**src/rtl/branch_predictor.sv**
```systemverilog
// Direct-mapped BTB with per-entry saturating direction counters, trained from execute.
// Lookup is combinational (zero latency); training takes effect the cycle after resolve; no backpressure.
module branch_predictor #(
  parameter int XLEN    = 32,
  parameter int ENTRIES = 16,
  parameter int CTR_W   = 2,
  parameter int CNT_W   = 32
) (
  input  logic             clock,
  input  logic             reset,
  input  logic [XLEN-1:0]  f_pc,
  output logic             f_pred_taken,
  output logic [XLEN-1:0]  f_pred_target,
  input  logic             e_valid,
  input  logic [XLEN-1:0]  e_pc,
  input  logic             e_is_branch,
  input  logic             e_is_jump,
  input  logic             e_taken,
  input  logic [XLEN-1:0]  e_target,
  input  logic             e_pred_taken,
  input  logic [XLEN-1:0]  e_pred_target,
  output logic             e_mispredict,
  output logic [XLEN-1:0]  e_redirect_pc,
  output logic [CNT_W-1:0] perf_ctrl,
  output logic [CNT_W-1:0] perf_mispredict
);

  localparam int IDX_W = $clog2(ENTRIES);
  localparam int TAG_W = XLEN - IDX_W - 2;
  localparam logic [CTR_W-1:0] CTR_ONE = CTR_W'(1);
  localparam logic [CTR_W-1:0] CTR_MAX = '1;
  localparam logic [CTR_W-1:0] CTR_WT  = CTR_ONE << (CTR_W - 1);
  localparam logic [CTR_W-1:0] CTR_WNT = CTR_WT - CTR_ONE;

  logic             r_valid  [ENTRIES];
  logic [TAG_W-1:0] r_tag    [ENTRIES];
  logic [XLEN-1:0]  r_target [ENTRIES];
  logic             r_jump   [ENTRIES];
  logic [CTR_W-1:0] r_ctr    [ENTRIES];
  logic [CNT_W-1:0] r_perf_ctrl;
  logic [CNT_W-1:0] r_perf_mispredict;

  logic [IDX_W-1:0] w_f_idx;
  logic [TAG_W-1:0] w_f_tag;
  logic             w_f_hit;
  logic [IDX_W-1:0] w_e_idx;
  logic [TAG_W-1:0] w_e_tag;
  logic             w_e_hit;
  logic             w_act;

  assign w_f_idx = f_pc[IDX_W+1:2];
  assign w_f_tag = f_pc[XLEN-1:IDX_W+2];
  assign w_f_hit = r_valid[w_f_idx] && (r_tag[w_f_idx] == w_f_tag);

  assign f_pred_taken  = w_f_hit && (r_jump[w_f_idx] || r_ctr[w_f_idx][CTR_W-1]);
  assign f_pred_target = f_pred_taken ? r_target[w_f_idx] : f_pc + XLEN'(4);

  assign w_e_idx = e_pc[IDX_W+1:2];
  assign w_e_tag = e_pc[XLEN-1:IDX_W+2];
  assign w_e_hit = r_valid[w_e_idx] && (r_tag[w_e_idx] == w_e_tag);

  // A branch that is also flagged as a jump resolves as a jump.
  assign w_act = e_is_jump || (e_is_branch && e_taken);

  assign e_mispredict  = e_valid && ((w_act != e_pred_taken) ||
                                     (w_act && (e_target != e_pred_target)));
  assign e_redirect_pc = w_act ? e_target : e_pc + XLEN'(4);

  assign perf_ctrl       = r_perf_ctrl;
  assign perf_mispredict = r_perf_mispredict;

  always_ff @(posedge clock) begin
    if (reset) begin
      for (int i = 0; i < ENTRIES; i++) begin
        r_valid[i] <= 1'b0;
        r_ctr[i]   <= CTR_WNT;
      end
      r_perf_ctrl       <= '0;
      r_perf_mispredict <= '0;
    end else if (e_valid) begin
      if (e_is_branch || e_is_jump) r_perf_ctrl <= r_perf_ctrl + CNT_W'(1);
      if (e_mispredict) r_perf_mispredict <= r_perf_mispredict + CNT_W'(1);

      if (w_e_hit) begin
        if (e_is_jump) begin
          r_target[w_e_idx] <= e_target;
          r_jump[w_e_idx]   <= 1'b1;
        end else if (e_is_branch) begin
          if (e_taken) begin
            if (r_ctr[w_e_idx] != CTR_MAX) r_ctr[w_e_idx] <= r_ctr[w_e_idx] + CTR_ONE;
            r_target[w_e_idx] <= e_target;
          end else if (r_ctr[w_e_idx] != '0) begin
            r_ctr[w_e_idx] <= r_ctr[w_e_idx] - CTR_ONE;
          end
          r_jump[w_e_idx] <= 1'b0;
        end else begin
          // Non-control instruction aliased onto this entry: drop it.
          r_valid[w_e_idx] <= 1'b0;
        end
      end else if (w_act) begin
        r_valid[w_e_idx]  <= 1'b1;
        r_tag[w_e_idx]    <= w_e_tag;
        r_target[w_e_idx] <= e_target;
        r_jump[w_e_idx]   <= e_is_jump;
        r_ctr[w_e_idx]    <= CTR_WT;
      end
    end
  end

endmodule

```
**config.mk**
```make
export PLATFORM = asap7
export DESIGN_NAME = branch_predictor
export DESIGN_NICKNAME = d
export VERILOG_FILES = /design/src/rtl/branch_predictor.sv
export SDC_FILE = /design/constraint.sdc
export NUM_CORES = 2
export LEC_CHECK = 0
export ABC_CLOCK_PERIOD_IN_PS = 1250
export BUFFER_PORTS_ARGS = -buffer_cell BUFx2_ASAP7_75t_R
export CAP_MARGIN = 20
export CORE_MARGIN = 2
export CORE_UTILIZATION = 45
export CORNER = WC
export CTS_CLUSTER_SIZE = 10
export DETAILED_ROUTE_END_ITERATION = 6
export SYNTH_ARGS = -nofsm -noshare
export SYNTH_HDL_FRONTEND = slang
export SYNTH_SLANG_ARGS = --single-unit
```
**constraint.sdc**
```tcl
# times in ps, capacitances in fF
create_clock -name clock -period 1250 [get_ports clock]
set_clock_uncertainty 10 [all_clocks]
set_input_delay 125 -clock clock [delete_from_list [all_inputs] [get_ports clock]]
set_output_delay 125 -clock clock [all_outputs]
set_load 0.5 [all_outputs]
```
=== Word-level counts from Yosys, hierarchy flattened ===
Memories as Yosys holds them, arrays and structs flattened.
Index checks and enable logic that the tools add are counted.

* Register bits after elaboration: 64
* RAM bits: 992
* Input bits: 135
* Output and inout bits: 130
* Word-level logic and storage cells: 102
* Memories: 5

{| class="wikitable"
|+ Memories
! memory !! depth !! width !! rd ports !! clocked after memory_dff !! write ports !! RTL line !! source
|-
| r_target || 16 || 32 || 1 || 0 || 1 || 37 || <nowiki>logic [XLEN-1:0] r_target [ENTRIES];</nowiki>
|-
| r_tag || 16 || 26 || 2 || 0 || 1 || 36 || <nowiki>logic [TAG_W-1:0] r_tag [ENTRIES];</nowiki>
|-
| r_ctr || 16 || 2 || 2 || 0 || 16 || 39 || <nowiki>logic [CTR_W-1:0] r_ctr [ENTRIES];</nowiki>
|-
| r_jump || 16 || 1 || 1 || 0 || 1 || 38 || <nowiki>logic r_jump [ENTRIES];</nowiki>
|-
| r_valid || 16 || 1 || 2 || 0 || 16 || 35 || <nowiki>logic r_valid [ENTRIES];</nowiki>
|}

* Add/subtract/negate cells: 6
* Eq/ne operators: 5
* Muxes and demuxes: 62
* Bitwise gates (word level): 7
* Reduce and logical (&&, ||, !) cells: 15

{| class="wikitable"
|+ Operators with widths
! cell !! count
|-
| $mux W32 || 4
|-
| $add A32 B1 Y32 const B || 2
|-
| $add A32 B3 Y32 const B || 2
|-
| $mux W1 || 53
|-
| $eq A26 B26 Y1 || 2
|-
| $ne A32 B32 Y1 || 1
|-
| $mux W4 || 2
|-
| $or A1 B1 Y1 || 7
|-
| $logic_and A1 B1 Y1 || 6
|-
| $mux W2 || 3
|-
| $logic_or A1 B1 Y1 || 4
|-
| $reduce_and A2 Y1 || 2
|-
| $add A2 B1 Y2 const B || 1
|-
| $ne A2 B2 Y1 const B || 1
|-
| $reduce_bool A2 Y1 || 1
|-
| $reduce_or A2 Y1 || 1
|-
| $sub A2 B1 Y2 const B || 1
|-
| $ne A1 B1 Y1 || 1
|-
| $reduce_or A1 Y1 || 1
|}

=== Depth between registers and ports, before layout ===
An unclocked memory read counts as a cell.

* Word-level depth: 14
* Depth in mapped cells: 18
* Depth with buffers taken out: 11

=== Worst setup path after synthesis ===
OpenSTA, ideal clock, no wires.

* Kind: input-to-output
* Start: in f_pc[3]
* End: out f_pred_target[12]
* Data arrival time: 824.5 ps
* Required time: 1115.0 ps
* Setup slack: 290.5 ps
* Stages: 15
* Path buffers: 5
* Cell sequence: BUFx2 > BUFx2 > BUFx2 > NAND2x1 > OA211x2 > OR3x1 > OA211x2 > OR3x1 > AOI22x1 > AND5x1 > AND5x1 > BUFx2 > BUFx2 > NAND2x1 > OA21x2

* Longest elaborated chain between the ends: 5
* Elaborated cells between the ends (all ways): 11
* Those cells by class: add/sub (1); eq/ne (1); mux (1); reduce/logical (3); memory (5)

{| class="wikitable"
|+ Ends and longest elaborated chain
! item !! RTL line !! source
|-
| start, declared || 11 || <nowiki>input logic [XLEN-1:0] f_pc,</nowiki>
|-
| $mem_v2 Z16 W26 || n/a ||
|-
| $eq A26 B26 Y1 || 53 || <nowiki>assign w_f_hit = r_valid[w_f_idx] && (r_tag[w_f_idx] == w_f_tag);</nowiki>
|-
| $logic_and A1 B1 Y1 || 53 ||
|-
| $logic_and A1 B1 Y1 || 55 || <nowiki>assign f_pred_taken = w_f_hit && (r_jump[w_f_idx] || r_ctr[w_f_idx][CTR_W-1]);</nowiki>
|-
| $mux W32 * || 56 || <nowiki>assign f_pred_target = f_pred_taken ? r_target[w_f_idx] : f_pc + XLEN'(4);</nowiki>
|-
| end, declared || 13 || <nowiki>output logic [XLEN-1:0] f_pred_target,</nowiki>
|}

Every way passes the cells marked *; elsewhere a longest branch is shown, timed or not.

=== Worst setup path after layout ===
* Start: in f_pc[3]
* End: out f_pred_target[5]

Same word-level chain as after synthesis.

==> results.sh <==
export IMPL_ys_ff_latch=1056
export IMPL_hold_violations=0
export IMPL_portBuffers=264
export IMPL_synth_area_leaders="DFFHQNx1 (36%), AO21x1 (11%), OA211x2 (9.5%)"
export IMPL_fmax_mhz=843
export IMPL_whs_endpoint="r_tag[8][4]"
export IMPL_wl_m2_um=9720
export IMPL_cts_htree_levels=3
export IMPL_maxSlewViolCount=0
export IMPL_clockPowerShare_pct=38.0
export IMPL_leakage_nw=10500
export IMPL_slew_headroom_pct=5.09
export IMPL_grt_pass1_wl_um=35600
export IMPL_fillCellCount=9628
export IMPL_intPower_mw=2.07
export IMPL_r2r_cells=11
export IMPL_hold_path_startpoint="e_pc[10]"
export IMPL_power_ir_vdd_worst_uv=2830
export IMPL_first_pass_iters=6
export IMPL_final_nets=7241
export IMPL_rsz0062_at_grt="no"
export IMPL_worstMarginPinSlew_ps=304
export IMPL_wire_per_inst_um=3.42
export IMPL_placeableCoreArea_um2=1880
export IMPL_via_per_inst=8.65
export IMPL_maxCapViolations=0
export IMPL_swShare_pct=25.0
export IMPL_powerDensity_nw_per_um2=3070
export IMPL_dpl_cell_count=7390
export IMPL_ys_warn_count=1
export IMPL_dr_wl_m4_um=2780
export IMPL_avgSynthCellArea_um2=0.118
export IMPL_grt_max_degree=85
export IMPL_status="completed"
export IMPL_post_cts_setup_buffers=0
export IMPL_first_global_vias=54200
export IMPL_vias=65000
export IMPL_ant_nets=0
export IMPL_die_height_um=47.5
export IMPL_critPathKind="input port to output port"
export IMPL_ctsResizeCount=0
export IMPL_cts_tree="built"
export IMPL_end_kind="output port"
export IMPL_mappedNetlistNets=7348
export IMPL_io_pins=265
export IMPL_drc=0
export IMPL_grt_remaining_overflow=0
export IMPL_dieWidth_um=47.5
export IMPL_fp_dieArea_um2=2260
export IMPL_finalSetupViolations=0
export IMPL_rows=160
export IMPL_diodes=0
export IMPL_multiInputGateArea_um2=463
export IMPL_layout_commonest_cell="DFFHQNx1"
export IMPL_ctsHoldBuffers=0
export IMPL_fin_tns_setup_ps=0
export IMPL_cts_root_buf="BUFx16f"
export IMPL_ys_async_sr_fraction_pct=0
export IMPL_dr_first_iter_drc_count=1779
export IMPL_initial_core_util_pct=45.4
export IMPL_synth_top_area_share_pct=36.2
export IMPL_drive_gt1_share_pct=25.2
export IMPL_critPathRequiredTime_ps=1115
export IMPL_instances_no_fill=7513
export IMPL_rrSetupSlack_ps=327
export IMPL_mostFrequentLayoutCells="DFFHQNx1 (1056), AO21x1 (1054), NOR2x1 (848), NAND2x1 (820), OA211x2 (696)"
export IMPL_clock_path_buffers=3
export IMPL_finalCritPeriodShare_pct=94.9
export IMPL_postSynthCellCount=7213
export IMPL_cp_arrival_ps=1051
export IMPL_clkSinkCount=1056
export IMPL_insertion_delay_ps=150
export IMPL_wl_m3_um=12500
export IMPL_clk_pin_slew_worst_paths_ps=18
export IMPL_crit_fanout=62
export IMPL_yosysTopAreaCell="DFFHQNx1"
export IMPL_min_path_cells=2
export IMPL_syn_area_um2=851
export IMPL_min_delay_path_class="input port to flop"
export IMPL_power_switching_uw=693
export IMPL_track_usage_pct=13.0
export IMPL_seq_area_um2=308
export IMPL_cts_buffers=115
export IMPL_pwr_share_comb_pct=20.5
export IMPL_yosysUniqueCellTypes=44
export IMPL_place_gp_congestion=0.610
export IMPL_reg2reg_from="r_tag[11][10]"
export IMPL_utilization_pct=48.1
export IMPL_drt_wl_total_um=25700
export IMPL_dpl_hpwl_um=16800
export IMPL_fin_crit_ps=1186
export IMPL_ys_seq_area_share_pct=36.2
export IMPL_area_growth_pct=6.03
export IMPL_setup_worst_path_start_class="input port"
export IMPL_seqPwrFrac_pct=41.5
export IMPL_synth_ff_type="DFFHQNx1"
export IMPL_r2r_end="r_valid[4]"
[cell usage after synthesis (2+ instances only)]
master    count
AND2x2      160
AND3x1      219
AND4x1       38
AND5x1       21
AO21x1     1055
AO221x1      12
AO22x1        2
AO32x1        2
AO33x2        2
AOI211x1      7
AOI21x1      64
AOI22x1      11
BUFx2       620
BUFx3        33
BUFx4f        2
BUFx6f        5
DFFHQNx1   1056
INVx1       699
NAND2x1     820
NAND2x2       2
NAND3x1       6
NOR2x1      848
NOR2x2        2
NOR3x1        4
OA211x2     696
OA21x2      170
OA222x2       2
OA22x2        4
OA31x2        4
OA33x2       14
OAI21x1     113
OR2x2        51
OR3x1       304
OR4x1        39
OR5x1         7
XNOR2x2      98
XOR2x2       14
[power by group through the flow]
stage,Combinational [mW],Clock [mW],Sequential [mW]
global placement,0.559,0,1.17
global route,0.595,1.09,1.16
CTS,0.565,1.06,1.15
finish,0.569,1.05,1.15
floorplan,0.494,0,1.16
detailed placement,0.561,0,1.17
[how the worst max path moves through the flow]
stage	start	endpoint	cells after the start
6_report	f_pc[3]	f_pred_target[5]	13
4_1_cts	f_pc[3]	f_pred_target[5]	13
2_1_floorplan	f_pc[3]	f_pred_target[12]	15
5_1_grt	f_pc[3]	f_pred_target[5]	13
3_5_place_dp	f_pc[3]	f_pred_target[5]	13
3_3_place_gp	f_pc[3]	f_pred_target[5]	13
[registers in the layout, summed over array words and instances (netlist names)]
signal and cells:
perf_ctrl 32, r_ctr 32, r_target 512, r_valid 16, r_tag 416, perf_mispredict 32
r_jump 16
[cell type report]
cell class / count / share of cell area (%)
flip-flops and latches: 1056 / 34.1
repair buffers: 437 / 4.00
multi-input cells: 4797 / 51.3
clock buffers: 116 / 5.51
clock inverters: 7 / 0.318
well taps: 401 / 1.30
inverters: 699 / 3.42
[metal layers]
layer / track usage (%) / vias up / share of wire [%]
M7: 0 / - / 0
M6: 0 / 0 / 0.019
M5: 2.52 / 4 / 2.7
M4: 3.27 / 528 / 11
M3: 27.0 / 4308 / 49
M2: 30.3 / 36300 / 38
M1: - / 23800 / -
[worst max-delay path: stages]
cell     delay (ps)
BUFx8            51
INVx4           120
OA211x2         110
OR3x1            45
OA211x2          53
OR2x2            56
XNOR2x2          53
AND5x1           65
AND5x1          103
BUFx2           102
NOR2x1           36
OA31x2           41
BUFx2            30
[metrics by stage]
| step | worst slack, ps | hold slack [ps] | instance area, um2 | power [mW] |
|---|---|---|---|---|
| after floorplan | 291 | 74.4 | 851 | 1.65 |
| after global placement | 110 | 76.6 | 850 | 1.73 |
| after detailed placement | 109 | 78.2 | 850 | 1.73 |
| after CTS | 114 | 10.7 | 903 | 2.78 |
| after global routing | 55.1 | 23.5 | 903 | 2.84 |
| final | 63.7 | 35.6 | 903 | 2.77 |
[kinds of logic (layout without fill, tap and decap cells)]
group | after synthesis | in the layout | synth area share, %
AO/OA/AOI/OAI | 2161 | 2161 | 26.0
AND/OR/NAND/NOR | 2524 | 2524 | 26.3
flip-flops | 1056 | 1056 | 36.2
buffers and inverters | 1360 | 1259 | 9.38
XOR/XNOR | 112 | 112 | 2.11
Power figures use the tool's default switching activity.
